===== config.mk =====
export PLATFORM = asap7
export DESIGN_NAME = tmds_stream_serializer
export DESIGN_NICKNAME = d
export VERILOG_FILES = /design/src/rtl/tmds_stream_serializer.sv
export SDC_FILE = /design/constraint.sdc
export NUM_CORES = 1
export LEC_CHECK = 0
export ABC_AREA = 1
export BUFFER_PORTS_ARGS = -buffer_cell BUFx2_ASAP7_75t_R
export CAP_MARGIN = 20
export CORE_AREA = 0.5 0.5 15.6 23.3
export CORNER = WC
export CTS_BUF_LIST = BUFx8_ASAP7_75t_R
export DETAILED_ROUTE_END_ITERATION = 6
export DIE_AREA = 0 0 16.1 23.8
export PLACE_DENSITY = 0.53
export SYNTH_ARGS = -nofsm -noshare
export SYNTH_HDL_FRONTEND = slang
export SYNTH_SLANG_ARGS = --single-unit

===== constraint.sdc =====
# times in ps, capacitances in fF
create_clock -name clk -period 1160 [get_ports clk]
set_clock_uncertainty 10 [all_clocks]
set_input_delay 58 -clock clk [delete_from_list [all_inputs] [get_ports clk]]
set_output_delay 58 -clock clk [all_outputs]
set_load 1 [all_outputs]

===== src/rtl/tmds_stream_serializer.sv =====
// TMDS token serializer: a small token FIFO feeding per-channel LSB-first shift registers.
// Define TMDS_SER_UNDERFLOW_CNT_EN to add a saturating 16-bit underflow_count output.
module tmds_chan_shift #(
  parameter int                 TOKEN_W    = 10,
  parameter int                 LANES      = 2,
  parameter logic [TOKEN_W-1:0] IDLE_TOKEN = 10'b1101010100
) (
  input  logic               clk,
  input  logic               rst_n,
  input  logic               idle_i,
  input  logic               load_i,
  input  logic               shift_i,
  input  logic [TOKEN_W-1:0] token_i,
  output logic [LANES-1:0]   lanes_o
);
  logic [TOKEN_W-1:0] sr_q, sr_d;

  always_comb begin
    sr_d = sr_q;
    if (idle_i)       sr_d = IDLE_TOKEN;
    else if (load_i)  sr_d = token_i;
    else if (shift_i) sr_d = sr_q >> LANES;
  end

  always_ff @(posedge clk or negedge rst_n) begin
    if (!rst_n) sr_q <= '0;
    else        sr_q <= sr_d;
  end

  assign lanes_o = sr_q[LANES-1:0];
endmodule

module tmds_stream_serializer #(
  parameter int                 NCHAN      = 3,
  parameter int                 TOKEN_W    = 10,
  parameter int                 LANES      = 2,
  parameter int                 FIFO_DEPTH = 4,
  parameter logic [TOKEN_W-1:0] IDLE_TOKEN = 10'b1101010100
) (
  input  logic                              clk,
  input  logic                              rst_n,
  input  logic                              en,
  input  logic                              in_valid,
  output logic                              in_ready,
  input  logic [NCHAN*TOKEN_W-1:0]          in_token,
  output logic [NCHAN*LANES-1:0]            out_data,
  output logic                              out_load,
  output logic                              underflow,
  output logic [$clog2(FIFO_DEPTH+1)-1:0]   fifo_level
`ifdef TMDS_SER_UNDERFLOW_CNT_EN
  ,output logic [15:0]                      underflow_count
`endif
);
  localparam int SLOTS  = TOKEN_W / LANES;
  localparam int SLOT_W = (SLOTS > 1) ? $clog2(SLOTS) : 1;
  localparam int PTR_W  = (FIFO_DEPTH > 1) ? $clog2(FIFO_DEPTH) : 1;
  localparam int LVL_W  = $clog2(FIFO_DEPTH+1);
  localparam int WORD_W = NCHAN * TOKEN_W;

  logic [FIFO_DEPTH-1:0][WORD_W-1:0] mem_q;
  logic [PTR_W-1:0]  wr_ptr_q, rd_ptr_q;
  logic [LVL_W-1:0]  level_q, level_d;
  logic [SLOT_W-1:0] slot_q, slot_d;
  logic              start_q, rdy_q, load_q, uf_q;
  logic              push, pop, at_last, do_load, fifo_empty, uf_d;
  logic [WORD_W-1:0] head;

  assign push       = in_valid & rdy_q;
  assign fifo_empty = (level_q == '0);
  // start_q stands in for "slot = SLOTS-1" on the first edge after reset,
  // so an enable held high through reset release still loads immediately.
  assign at_last    = start_q | (slot_q == SLOT_W'(SLOTS-1));
  assign do_load    = en & at_last;
  assign pop        = do_load & ~fifo_empty;
  assign uf_d       = do_load & fifo_empty;
  assign head       = mem_q[rd_ptr_q];
  assign level_d    = level_q + LVL_W'(push) - LVL_W'(pop);

  always_comb begin
    slot_d = slot_q;
    if (!en)         slot_d = SLOT_W'(SLOTS-1);
    else if (at_last) slot_d = '0;
    else             slot_d = slot_q + SLOT_W'(1);
  end

  // Storage has no reset; only pointers and occupancy define its contents.
  always_ff @(posedge clk) begin
    if (push) mem_q[wr_ptr_q] <= in_token;
  end

  always_ff @(posedge clk or negedge rst_n) begin
    if (!rst_n) begin
      wr_ptr_q <= '0;
      rd_ptr_q <= '0;
      level_q  <= '0;
      slot_q   <= '0;
      start_q  <= 1'b1;
      rdy_q    <= 1'b0;
      load_q   <= 1'b0;
      uf_q     <= 1'b0;
    end else begin
      if (push) wr_ptr_q <= wr_ptr_q + PTR_W'(1);
      if (pop)  rd_ptr_q <= rd_ptr_q + PTR_W'(1);
      level_q <= level_d;
      slot_q  <= slot_d;
      start_q <= 1'b0;
      rdy_q   <= (level_d < LVL_W'(FIFO_DEPTH));
      load_q  <= do_load;
      uf_q    <= uf_d;
    end
  end

  for (genvar c = 0; c < NCHAN; c++) begin : g_chan
    tmds_chan_shift #(
      .TOKEN_W   (TOKEN_W),
      .LANES     (LANES),
      .IDLE_TOKEN(IDLE_TOKEN)
    ) u_shift (
      .clk    (clk),
      .rst_n  (rst_n),
      .idle_i (~en),
      .load_i (do_load),
      .shift_i(en & ~at_last),
      .token_i(fifo_empty ? IDLE_TOKEN : head[c*TOKEN_W +: TOKEN_W]),
      .lanes_o(out_data[c*LANES +: LANES])
    );
  end

  assign in_ready   = rdy_q;
  assign out_load   = load_q;
  assign underflow  = uf_q;
  assign fifo_level = level_q;

`ifdef TMDS_SER_UNDERFLOW_CNT_EN
  logic [15:0] ucnt_q;
  always_ff @(posedge clk or negedge rst_n) begin
    if (!rst_n)                        ucnt_q <= '0;
    else if (uf_d && ucnt_q != 16'hFFFF) ucnt_q <= ucnt_q + 16'd1;
  end
  assign underflow_count = ucnt_q;
`endif
endmodule

**Yosys cells after proc, flatten, opt, wreduce, memory -nomap -nowiden**

Cells that the tools add are included.

- Input bits: 34
- Output and inout bits: 12
- Logic and storage cells: 55
- Register bits after elaboration: 164

- Reduce and logical (&&, ||, !) cells: 2
- Bitwise operators: 8
- Eq/ne operators: 2
- $add $sub $neg: 5
- $lt $le $gt $ge: 4
- Mux-type cells: 19

Operators by type and width:

| cell | count |
|---|---|
| bitwise mux 120 bit | 1 |
| two-way mux 10 bit | 12 |
| binary-select mux 30 bit (select 2 bit) | 1 |
| demux 30 bit (select 2 bit) | 1 |
| two-way mux 30 bit | 2 |
| less-than comparator 2 x 3 -> 1 bit (second input constant) | 2 |
| two-way mux 3 bit | 2 |
| bitwise AND 1 bit | 5 |
| adder 2 x 1 -> 2 bit (second input constant) | 2 |
| adder 3 x 1 -> 3 bit | 1 |
| adder 3 x 1 -> 3 bit (second input constant) | 1 |
| equality test 3 bit (second input constant) | 1 |
| zero test 3 bit | 1 |
| less-than comparator 3 bit (second input constant) | 1 |
| != test 3 x 1 -> 1 bit (second input constant) | 1 |
| subtractor 3 x 1 -> 3 bit | 1 |
| >= comparator 2 x 1 -> 1 bit (second input constant) | 1 |
| inverter 1 bit | 2 |
| logical AND 1 bit | 1 |
| OR 1 bit | 1 |

**Depth between registers and ports, before layout**

Gate-level depths: netlist of the first run.

- Word-level depth: 7
- Depth in mapped cells: 8
- Depth with buffers taken out: 8

**By module**

A second synthesis of the first run with hierarchy kept.

- Cells, all modules: 842
- Area, all modules: 118.390 um^2

By module, submodules not included:

| module | cells each | times used | area each (um^2) | sequential area each (um^2) |
|---|---|---|---|---|
| tmds_stream_serializer | 629 | 1 | 88.428 | 40.299 |
| tmds_chan_shift | 71 | 3 | 9.987 | 3.791 |

**Worst setup path before layout of the first run**

OpenSTA, ideal clock, no wires.

- Kind: reg-to-reg
- Start point: register level_q[1], in the netlist fifo_level[1]
- End point: register level_q[2], in the netlist fifo_level[2]
- Setup time: 34.2 ps
- Clock period less this slack: 461.4 ps
- Setup slack: 698.6 ps
- Path buffers: 0
- Cell stages (with the launch flop): 8
- Data required time: 1,115.8 ps
- Arrival: 417.2 ps
- Cells stage by stage: DFFASRHQNx1 AND2x2 AOI21x1 AOI21x1 OA21x2 FAx1 XNOR2x2 INVx1

- Cells in the longest elaborated chain, start to end: 4
- Elaborated cells on any way between the ends: 5
- Classes of those cells: add/sub (2); bitwise (2); reduce/logical (1)

Ends and longest elaborated chain:

| item | line | text |
|---|---|---|
| from (decl) | 62 | `logic [LVL_W-1:0] level_q, level_d;` |
| from (signal assigned) | 104 | `level_q <= level_d;` |
| branches (longest 3 deep; another with adder 3 x 1 -> 3 bit) | n/a |  |
| subtractor 3 x 1 -> 3 bit (*) | 77 | `assign level_d = level_q + LVL_W'(push) - LVL_W'(pop);` |
| via level_d[2] | 62 |  |

Mark *: on every way through the listed nets, which the timed path passes.
A chain may end at the register's enable or synchronous reset.

**Worst setup path after layout of the first run**

- Start point: register rdy_q, in the netlist in_ready
- End point: register mem_q[82] in the netlist's numbering

- Cells in the longest elaborated chain, start to end: 1

Ends and longest elaborated chain:

| item | line | text |
|---|---|---|
| from (decl) | 64 | `logic start_q, rdy_q, load_q, uf_q;` |
| from (signal assigned) | 107 | `rdy_q <= (level_d < LVL_W'(FIFO_DEPTH));` |
| bitwise AND 1 bit | 68 | `assign push = in_valid & rdy_q;` |
| to (signal, indexed assignment) | 88 | `if (push) mem_q[wr_ptr_q] <= in_token;` |
| to (decl) | 60 | `logic [FIFO_DEPTH-1:0][WORD_W-1:0] mem_q;` |

No other way between the ends.

==> impl_results.md, run 1 <==
* Status: finished clean
* Critical path class: flop to flop
* Pint at about 430 µW
* Synth cell count leaders: NOR2x1 (167), AO21x1 (145), DFFHQNx1 (120)
* Share of cells above drive strength 1 at between 15 and 20%
* Clock sinks at around 160
* XOR/XNOR Fraction of Synth Area at approximately 1.1%
* Synth top area cells: DFFHQNx1 (34%), DFFASRHQNx1 (16%), NOR2x1 (14%)
* Worst vdd ir at roughly 1700 µV
* Synth cell types at 30
* Post-synthesis simple-gate area fraction at between 10% and 20%
* Crit. End Element: flop
* Final WS setup at 583 ps
* Most used cell, CP: INVx3
* YS warnings at 1
* 1st-pass router iterations at 2
* Main synth FF type: DFFHQNx1
* Max_cap viols at 0
* Mapped Cells at just over 700
* CP cell instances: INVx3 > NAND2x2 > INVx3 > AND3x1 > BUFx3 > NOR2x1 > AO21x1
* Drt initial violations at 99
* Post-route setup TNS at 0 ps
* Main combinational cell family by area after synthesis: compound AO/OA/AOI/OAI gates
* GP Congestion at between 0.5 and 0.6
* # diodes at 0
* Most frequent cell after synthesis: NOR2x1
* Htree depth at 4
* Mean area per synthesized cell at approximately 0.15 µm²
* Synth Cell Area at between 100 and 150 µm²
* Placement Setup Slack at slightly below 600 ps
* Yosys top cell by area: DFFHQNx1
* Power per Cell Area at around 5700 nW/µm²
* CTS resizes at 0
* Die Y at roughly 24 µm
* Layout area overhead at 12.0%
* Via count at around 6200
* DP HPWL at about 1.2 mm
* Rows at 84
* Startpoint types: flop
* Top delay family on crit path: simple AND/OR/NAND/NOR gates
* Share of power burned in the clock network at between 10% and 20%
* Worst min path class: primary input to flop
* Static Leak at between 1000 and 1500 nW
* Arrival time worst endpoint at between 600 and 700 ps
* DRT Wirelength at 1.97 mm
* Synth Register Bits at 164
* Fmax achieved at about 1700 MHz
* Post-route ant nets at 0
* Total GRT Usage at 6.53%
* Net Sw Power at between 200 and 250 µW
* Root buffer cell: BUFx8
* Seq. cell area at 51.7 µm²
* Largest net degree at the start of global routing at between 60 and 70
* CP max-delay cell: BUFx3
* CTS tree: built
* CTS clock-pin slew for the worst setup and hold paths at 25 ps
* CP peak stage delay at between 150 and 200 ps
* Final-layout fill cell count at 1640
* DR vias/cell at between 6 and 7
* Post-synthesis adder-cell area fraction at 0.196%
* Clk Latency, worst-skew pair at slightly above 90 ps
* Top cell type's share of synthesized area at 33.5%
* Worst path depth at 7
* Crit share post-route at between 40 and 50%
* RSZ-0062 raised after global routing: false
* Starting Density at 30.6%
* Total CTS buffers at 17
* CP Max Fanout at 44
* Minimum clock period at just under 600 ps
* Worst EP required at around 1200 ps
* Cell Area, Placed at 110 µm²
* Total gr overflow at 0
* Worst Tran Pin Value at between 200 and 300 ps
* Final Hold Fails at 0
* Sequential share of power at ~45%
* Postcts setup bufs at 0
* Reg2reg path depth at 7
* Die ar. at ~380 µm²
* Die X at approximately 16 µm
* Area of the multi-input gates at roughly 46 µm²
* DRC viols at 0
* Wire length per cell at 2.00 µm
* Comb pwr share at between 40% and 50%
* Slew Limit Fails at 0
* Io pins at between 40 and 50
* Worst path bufs/invs at 3
* Clk buf depth at 2
* I/O Buffers at 45
* Cell area after layout at approximately 120 µm²
* Hold path cells at 3
* Asr flop ratio synth at a little over a quarter
* Global-route wire length before repair at approximately 3.1 mm
* Nets at around 840
* Sw Share at roughly a third
* Post-synthesis sequential area ratio at between 40 and 50%
* Vias in the first global route at about 6000
* # setup viols final at 0
* Core area at 340 µm²
* Max_slew headroom at around 17%
* Post-synthesis compound-gate area fraction at 25.8%
==> state kept, by name, summed over array words and instances (netlist names) <==
register and count:
rd_ptr_q 2, wr_ptr_q 2, fifo_level 3, in_ready 1, out_load 1, slot_q 3, underflow 1, g_chan.u_shift.sr_q 30
mem_q 120, start_q 1
==> cell usage in the layout, fill, tap and decap left out, types with 7 or more instances in the layout <==
cell         netlist  final
INVx1             24     23
BUFx2             33     80
AOI21x1           16     16
BUFx8              0     21
DFFHQNx1         120    120
AND2x2            15     15
AOI22x1            9      9
NOR2x1           167    167
AO21x1           145    145
DFFASRHQNx1       44     44
OAI22x1           37     37
OAI21x1           48     48
TIEHIx1            1     44
INVx3              3      7
==> power by group through the flow <==
stage | Combinational [mW] | Sequential (mW) | Clock (mW)
final | 0.271 | 0.297 | 0.0966
after CTS | 0.274 | 0.297 | 0.0990
after global placement | 0.271 | 0.302 | 0
after detailed placement | 0.272 | 0.302 | 0
after global routing | 0.288 | 0.301 | 0.103
after floorplan | 0.245 | 0.297 | 0
==> layer usage <==
layer / track usage [%] / wire (µm)
M7: 0 / 0
M6: 0 / 0
M5: 1.87 / 40
M4: 1.61 / 65
M3: 14.1 / 1040
M2: 14.1 / 824
==> cell type report <==
class / instances / area share (%)
well taps: 168 / 4.19
tie cells: 45 / 1.69
inverters: 29 / 1.29
multi-input cells: 461 / 39.3
clock buffers: 21 / 3.15
repair buffers: 86 / 5.49
clock inverters: 11 / 0.637
flip-flops and latches: 164 / 44.2
==> stage by stage <==
step / hold WS [ps] / total power [mW] / instances / utilization, %
final: 19.3 / 0.664 / 985 / 34.3
after global routing: 12.8 / 0.692 / 985 / 34.3
after CTS: 1.14 / 0.671 / 984 / 34.3
after detailed placement: 63.6 / 0.573 / 920 / 32.3
after global placement: 63.2 / 0.573 / 920 / 32.3
after floorplan: 5.16 / 0.542 / 756 / -
==> cells by family after synthesis <==
family,count (synthesis)
AO/OA/AOI/OAI,256
buffers and inverters,86
AND/OR/NAND/NOR,197
XOR/XNOR,7
adder cells (fa/ha/maj),1
other,2
flip-flops,164
==> worst paths after layout <==
check / to / start / slack (ps)
setup / recovery: mem_q[82]$_DFFE_PP_ / in_ready$_DFF_PN0_ / 583
hold / removal: wr_ptr_q[0]$_DFFE_PN0P_ / in_valid / 19
setup reg to reg: mem_q[82]$_DFFE_PP_ / in_ready$_DFF_PN0_ / 583
hold reg to reg: g_chan[1].u_shift.sr_q[3]$_DFF_PN0_ / g_chan[1].u_shift.sr_q[5]$_DFF_PN0_ / 58
max in group asynchronous: start_q$_DFF_PN1_ / rst_n / 900
min in group asynchronous: out_load$_DFF_PN0_ / rst_n / 23
==> worst min-delay path, stage by stage <==
cell and delay, ps:
BUFx2 22, NAND2x2 20, XOR2x2 44
==> what timing repair did <==
item,CTS,global route
setup endpoints to repair,0,0
endpoints found under the hold margin,139,3
hold buffers,32,1
Power figures use the tool's default switching activity.
==> inputs of run 2 (changes only) <==
==> constraint.sdc (replaced) <==
# times in ps, capacitances in fF
create_clock -name clk -period 550 [get_ports clk]
set_clock_uncertainty 10 [all_clocks]
set_input_delay 27.5 -clock clk [delete_from_list [all_inputs] [get_ports clk]]
set_output_delay 27.5 -clock clk [all_outputs]
set_load 1 [all_outputs]
==> run 2 against run 1 <==
  * Hold slack got worse by 14 ps
  * First-iteration DRC count up 34%
  * Count of clock-buffer cells in the layout decreased by 2
  * Via count is 2.1% higher
  * Global-route usage is essentially flat
  * Critical path type unchanged
  * Maximum frequency grew 25%
  * Highest routed layer unchanged
==> impl_results.md, run 2 (same netlist as run 1, synthesis figures left out) <==
* Die X at 16.1 µm (unchanged)
* Max_cap viols at 0 (unchanged)
* Cell Area, Placed at 111 µm² (was 110 µm²)
* Via count at 6323 (was 6194)
* Clock sinks at 164 (unchanged)
* Arrival time worst endpoint at 512 ps (was 653 ps)
* Largest net degree at the start of global routing at 63 (unchanged)
* Final WS setup at 89.4 ps (was 583 ps)
* Layout area overhead at 15.4% (was 12.0%)
* Startpoint types: flop (unchanged)
* Worst EP required at 601 ps (was 1235 ps)
* Worst min path class: primary input to flop (unchanged)
* Status: finished clean (unchanged)
* Worst r2r src: slot_q[0]$_DFF_PN0_ (was in_ready$_DFF_PN0_)
* Nets at 886 (was 839)
* Total GRT Usage at 6.57% (was 6.53%)
* Crit share post-route at 83.7% (was 49.8%)
* Static Leak at 1170 nW (was 1110 nW)
* DRC viols at 0 (unchanged)
* Drt initial violations at 133 (was 99)
* Max reg flops at 120 (unchanged)
* Cell area after layout at 120 µm² (was 117 µm²)
* Minimum clock period at 461 ps (was 577 ps)
* Critical path class: flop to flop (unchanged)
* Post-route ant nets at 0 (unchanged)
* Power per Cell Area at 11600 nW/µm² (was 5690 nW/µm²)
* Io pins at 46 (unchanged)
* Worst Tran Pin Value at 230 ps (was 265 ps)
* Slew Limit Fails at 0 (unchanged)
* Hold path cells at 4 (was 3)
* Reg2reg path depth at 8 (was 7)
* Max_slew headroom at 28.1% (was 17.2%)
* Hold path endpoint: g_chan[2].u_shift.sr_q[0]$_DFF_PN0_ (was wr_ptr_q[0]$_DFFE_PN0P_)
* Total CTS buffers at 17 (unchanged)
* Top flop regs: mem_q: 120 flops, g_chan.u_shift.sr_q: 30 flops (unchanged)
* Die Y at 23.8 µm (unchanged)
* GP Congestion at 0.530 (was 0.524)
* Root buffer cell: BUFx8 (unchanged)
* Min-delay src: en (was in_valid)
* Post-route setup TNS at 0 ps (unchanged)
* Hold WS at 5.75 ps (was 19.3 ps)
* Core area at 340 µm² (unchanged)
* CTS tree: built (unchanged)
* Postcts setup bufs at 0 (unchanged)
* Pwr Total at 1.40 mW (was 664 µW)
* Share of cells above drive strength 1 at 22.6% (was 18.4%)
* Reg-to-reg endpoint: fifo_level[2]$_DFF_PN0_ (was mem_q[82]$_DFFE_PP_)
* Wire length per cell at 1.90 µm (was 2.00 µm)
* Wl on M2 at 807 µm (was 824 µm)
* Clk buf depth at 2 (unchanged)
* DRT Wirelength at 1.96 mm (was 1.97 mm)
* Largest Register: mem_q (unchanged)
* Final Hold Fails at 0 (unchanged)
* Fmax achieved at 2170 MHz (was 1730 MHz)
* Flop2flop setup slack at 89 ps (was 583 ps)
* Htree depth at 4 (unchanged)
* Placement Setup Slack at 91.0 ps (was 590 ps)
* 1st-pass router iterations at 2 (unchanged)
* CP Max Fanout at 5 (was 44)
* # setup viols final at 0 (unchanged)
* Most frequent cells in the layout: NOR2x1 (167), AO21x1 (145), BUFx2 (123), DFFHQNx1 (120), OAI21x1 (48) (was NOR2x1 (167), AO21x1 (145), DFFHQNx1 (120), BUFx2 (80), OAI21x1 (48))
* Total gr overflow at 0 (unchanged)
* Worst vdd ir at 3010 µV (was 1720 µV)
* Die ar. at 383 µm² (unchanged)
* Clk Latency, worst-skew pair at 93 ps (about the same)
* Global-route wire length before repair at 3.14 mm (was 3.08 mm)
* I/O Buffers at 45 (unchanged)
* CTS clock-pin slew for the worst setup and hold paths at 26 ps (was 25 ps)
* # diodes at 0 (unchanged)
* Vias in the first global route at 6057 (was 5890)
* Starting Density at 30.6% (unchanged)
* Crit. End Element: flop (unchanged)
* RSZ-0062 raised after global routing: false (unchanged)
* Commonest non-fill, non-tap cell in the layout: NOR2x1 (unchanged)
* DP HPWL at 1.25 mm (was 1.21 mm)
* M3 wire len at 1.03 mm (was 1.04 mm)
* DR WL M4 at 79 µm (was 65 µm)
* Rows at 84 (unchanged)
* DR vias/cell at 6.13 (was 6.29)
==> run 2: layout make-up <==
cell class,count,area (µm²)
Inverter,29,1.50
Clock inverter,13,0.846
Clock buffer,19,3.32
Tap cell,168,4.90
Multi-Input combinational cell,461,45.9
Tie cell,45,1.97
Timing Repair Buffer,133,10.2
Sequential cell,164,51.7
Fill cell,1659,220
==> run 2: stage by stage <==
stage                     utilization (%)  instances
after detailed placement             32.7        932
after global routing                 35.4       1032
after floorplan                         -        756
final                                35.4       1032
after global placement               32.7        932
after CTS                            35.4       1032
==> run 2: routing by layer <==
metal / track usage [%] / part of all wire (%) / vias to the layer above
M1: - / - / 2601
M2: 14.0 / 41 / 3529
M3: 14.2 / 53 / 155
M4: 1.69 / 4.0 / 38
M5: 1.88 / 2.0 / 0
M6: 0 / 0 / 0
M7: 0 / 0 / -
==> run 2: repair_timing <==
item | in CTS | in global routing
resized for setup | 0 | 0
endpoints found under the hold margin | 153 | 0
hold buffers | 68 | 0
==> run 2: how the worst max path moves through the flow <==
| stage | start | to | slack, ps |
|---|---|---|---|
| 5_1_grt | slot_q[0]$_DFF_PN0_ | fifo_level[2]$_DFF_PN0_ | 73 |
| 3_3_place_gp | slot_q[0]$_DFF_PN0_ | fifo_level[2]$_DFF_PN0_ | 95 |
| 3_5_place_dp | slot_q[0]$_DFF_PN0_ | fifo_level[2]$_DFF_PN0_ | 91 |
| 6_report | slot_q[0]$_DFF_PN0_ | fifo_level[2]$_DFF_PN0_ | 89 |
| 2_1_floorplan | fifo_level[1]$_DFF_PN0_ | fifo_level[2]$_DFF_PN0_ | 89 |
| 4_1_cts | slot_q[0]$_DFF_PN0_ | fifo_level[2]$_DFF_PN0_ | 87 |
==> run 2: worst max-delay path: stages, from the launching register on <==
cell and delay (ps):
DFFASRHQNx1 108, NAND2x1 35, OAI21x1 41, INVx1 45, NOR3x1 32, OA21x2 43, FAx1 35, XNOR2x2 67
INVx1 14
==> run 2: power breakdown <==
part / internal [mW] / switching (mW) / leakage [nW]
Combinational: 0.283 / 0.298 / 623
Clock: 0.0971 / 0.0986 / 74.0
Sequential: 0.523 / 0.101 / 474
==> inputs of run 3 (changes only) <==
==> constraint.sdc (replaced) <==
# times in ps, capacitances in fF
create_clock -name clk -period 460 [get_ports clk]
set_clock_uncertainty 10 [all_clocks]
set_input_delay 23 -clock clk [delete_from_list [all_inputs] [get_ports clk]]
set_output_delay 23 -clock clk [all_outputs]
set_load 1 [all_outputs]
==> run 3 against run 2 <==
  * Cell count up 1.4%
  * First-iteration DRC count up 5.3%
  * Maximum frequency up 8.4%
  * Via count up 1.6%
  * Largest cell class unchanged
  * Non-clock buffer count grew 14
==> impl_results.md, run 3 (same netlist as run 1, synthesis figures left out) <==
* Max_cap viols at 0 (unchanged)
* Min-delay src: in_valid (was en)
* Max reg flops at 120 (unchanged)
* Arrival time worst endpoint at 476 ps (was 512 ps)
* Worst EP required at 511 ps (was 601 ps)
* Worst min path class: primary input to flop (unchanged)
* Fmax achieved at 2350 MHz (was 2170 MHz)
* Hold path cells at 4 (unchanged)
* Postcts setup bufs at 0 (unchanged)
* Commonest non-fill, non-tap cell in the layout: NOR2x1 (unchanged)
* Die Y at 23.8 µm (unchanged)
* # diodes at 0 (unchanged)
* Final non-filler cell total at 1046 (was 1032)
* Final Hold Fails at 0 (unchanged)
* Total GRT Usage at 6.83% (was 6.57%)
* GP Congestion at 0.536 (was 0.530)
* Cell area after layout at 122 µm² (was 120 µm²)
* DR vias/cell at 6.14 (was 6.13)
* Reg2reg path depth at 7 (was 8)
* Hold-fix buffers, CTS at 67 (was 68)
* DRT Wirelength at 2.04 mm (was 1.96 mm)
* Reg-to-reg endpoint: fifo_level[2]$_DFF_PN0_ (unchanged)
* Share of cells above drive strength 1 at 23.9% (was 22.6%)
* Vias in the first global route at 6297 (was 6057)
* Worst Tran Pin Value at 167 ps (was 230 ps)
* Slew Limit Fails at 0 (unchanged)
* Drt initial violations at 140 (was 133)
* Most frequent cells in the layout: NOR2x1 (167), AO21x1 (145), BUFx2 (127), DFFHQNx1 (120), OAI21x1 (48) (was NOR2x1 (167), AO21x1 (145), BUFx2 (123), DFFHQNx1 (120), OAI21x1 (48))
* Cell Area, Placed at 113 µm² (was 111 µm²)
* # setup viols final at 0 (unchanged)
* Root buffer cell: BUFx8 (unchanged)
* Final-layout fill cell count at 1696 (was 1659)
* Clock sinks at 164 (unchanged)
* CTS resizes at 0 (unchanged)
* 1st-pass router iterations at 3 (was 2)
* Clk Latency, worst-skew pair at 92 ps (was 93 ps)
* Worst vdd ir at 3420 µV (was 3010 µV)
* Top flop regs: mem_q: 120 flops, g_chan.u_shift.sr_q: 30 flops (unchanged)
* Largest Register: mem_q (unchanged)
* Max_slew headroom at 47.9% (was 28.1%)
* Placed Cells at 947 (was 932)
* Largest net degree at the start of global routing at 39 (was 63)
* Clk buf depth at 2 (unchanged)
* CTS tree: built (unchanged)
* Static Leak at 1210 nW (was 1170 nW)
* I/O Buffers at 45 (unchanged)
* RSZ-0062 raised after global routing: false (unchanged)
* Minimum clock period at 425 ps (was 461 ps)
* Htree depth at 4 (unchanged)
* DP HPWL at 1.37 mm (was 1.25 mm)
* Crit share post-route at 92.4% (was 83.7%)
* Critical path class: flop to flop (unchanged)
* Post-route setup TNS at 0 ps (unchanged)
* Startpoint types: flop (unchanged)
* Via count at 6423 (was 6323)
* Starting Density at 30.6% (unchanged)
* Total CTS buffers at 17 (unchanged)
* CP Max Fanout at 6 (was 5)
* Crit. End Element: flop (unchanged)
* Global-route wire length before repair at 3.25 mm (was 3.14 mm)
* Rows at 84 (unchanged)
* DRC viols at 0 (unchanged)
* Io pins at 46 (unchanged)
* Layout area overhead at 16.8% (was 15.4%)
* Die ar. at 383 µm² (unchanged)
* Flop2flop setup slack at 35 ps (was 89 ps)
* Wl on M2 at 850 µm (was 807 µm)
* Post-route ant nets at 0 (unchanged)
* Nets at 900 (was 886)
* Core area at 340 µm² (unchanged)
* Die X at 16.1 µm (unchanged)
* CTS clock-pin slew for the worst setup and hold paths at 25 ps (was 26 ps)
* Total gr overflow at 0 (unchanged)
* Status: finished clean (unchanged)
* M3 wire len at 1.08 mm (was 1.03 mm)
* DR WL M4 at 73 µm (was 79 µm)
* Power per Cell Area at 13800 nW/µm² (was 11600 nW/µm²)
* Hold path endpoint: wr_ptr_q[0]$_DFFE_PN0P_ (was g_chan[2].u_shift.sr_q[0]$_DFF_PN0_)
* Wire length per cell at 1.95 µm (was 1.90 µm)
* Worst r2r src: slot_q[1]$_DFF_PN0_ (was slot_q[0]$_DFF_PN0_)
==> run 3: cell types whose count changed in the layout (fill, tap and decap cells not counted), sizes merged <==
cell  delta
BUF     +14
==> run 3: critical path, cell delays in order (launching register included) <==
cell	delay (ps)
DFFASRHQNx1	102
NAND2x1	38
OAI21x1	30
BUFx2	56
NAND3x1	51
FAx1	43
XNOR2x2	49
INVx1	14
==> run 3: report_power, final <==
group / total, mW / internal (mW) / switching (mW)
registers: 0.747 / 0.625 / 0.121
logic: 0.707 / 0.345 / 0.361
clock network: 0.232 / 0.116 / 0.117
total: 1.69 / 1.09 / 0.599
==> run 3: how the worst max path moves through the flow <==
stage / from / slack, ps / cells past startpoint / endpoint
global placement: slot_q[1]$_DFF_PN0_ / 40 / 7 / fifo_level[2]$_DFF_PN0_
global route: in_ready$_DFF_PN0_ / 21 / 7 / mem_q[76]$_DFFE_PP_
finish: slot_q[1]$_DFF_PN0_ / 35 / 7 / fifo_level[2]$_DFF_PN0_
CTS: in_ready$_DFF_PN0_ / 33 / 7 / mem_q[73]$_DFFE_PP_
detailed placement: slot_q[1]$_DFF_PN0_ / 37 / 7 / fifo_level[2]$_DFF_PN0_
floorplan: fifo_level[1]$_DFF_PN0_ / 2 / 7 / fifo_level[2]$_DFF_PN0_
==> run 3: cell type report <==
type | count | area [µm²] | area share [%]
Inverter | 29 | 1.52 | 1.24
Sequential cell | 164 | 51.7 | 42.4
Tap cell | 168 | 4.90 | 4.02
Multi-Input combinational cell | 461 | 45.9 | 37.7
Timing Repair Buffer | 147 | 11.7 | 9.61
Clock inverter | 13 | 0.816 | 0.670
Clock buffer | 19 | 3.32 | 2.73
Tie cell | 45 | 1.97 | 1.62
==> run 3: per-layer routing <==
metal,share of wire (%),GRT usage [%]
M7,0,0
M6,0,0
M5,1.7,1.73
M4,3.6,1.82
M3,53,14.8
M2,42,14.7
==> run 3: metrics by stage <==
step	hold WS, ps	total power, mW	setup slack (ps)	utilization (%)
CTS	5.59	1.70	32.6	35.8
global placement	46.2	1.46	39.9	33.1
detailed placement	45.1	1.47	37.0	33.1
finish	7.80	1.69	35.1	35.8
floorplan	-29.8	1.37	2.36	-
global route	4.61	1.76	20.8	35.8
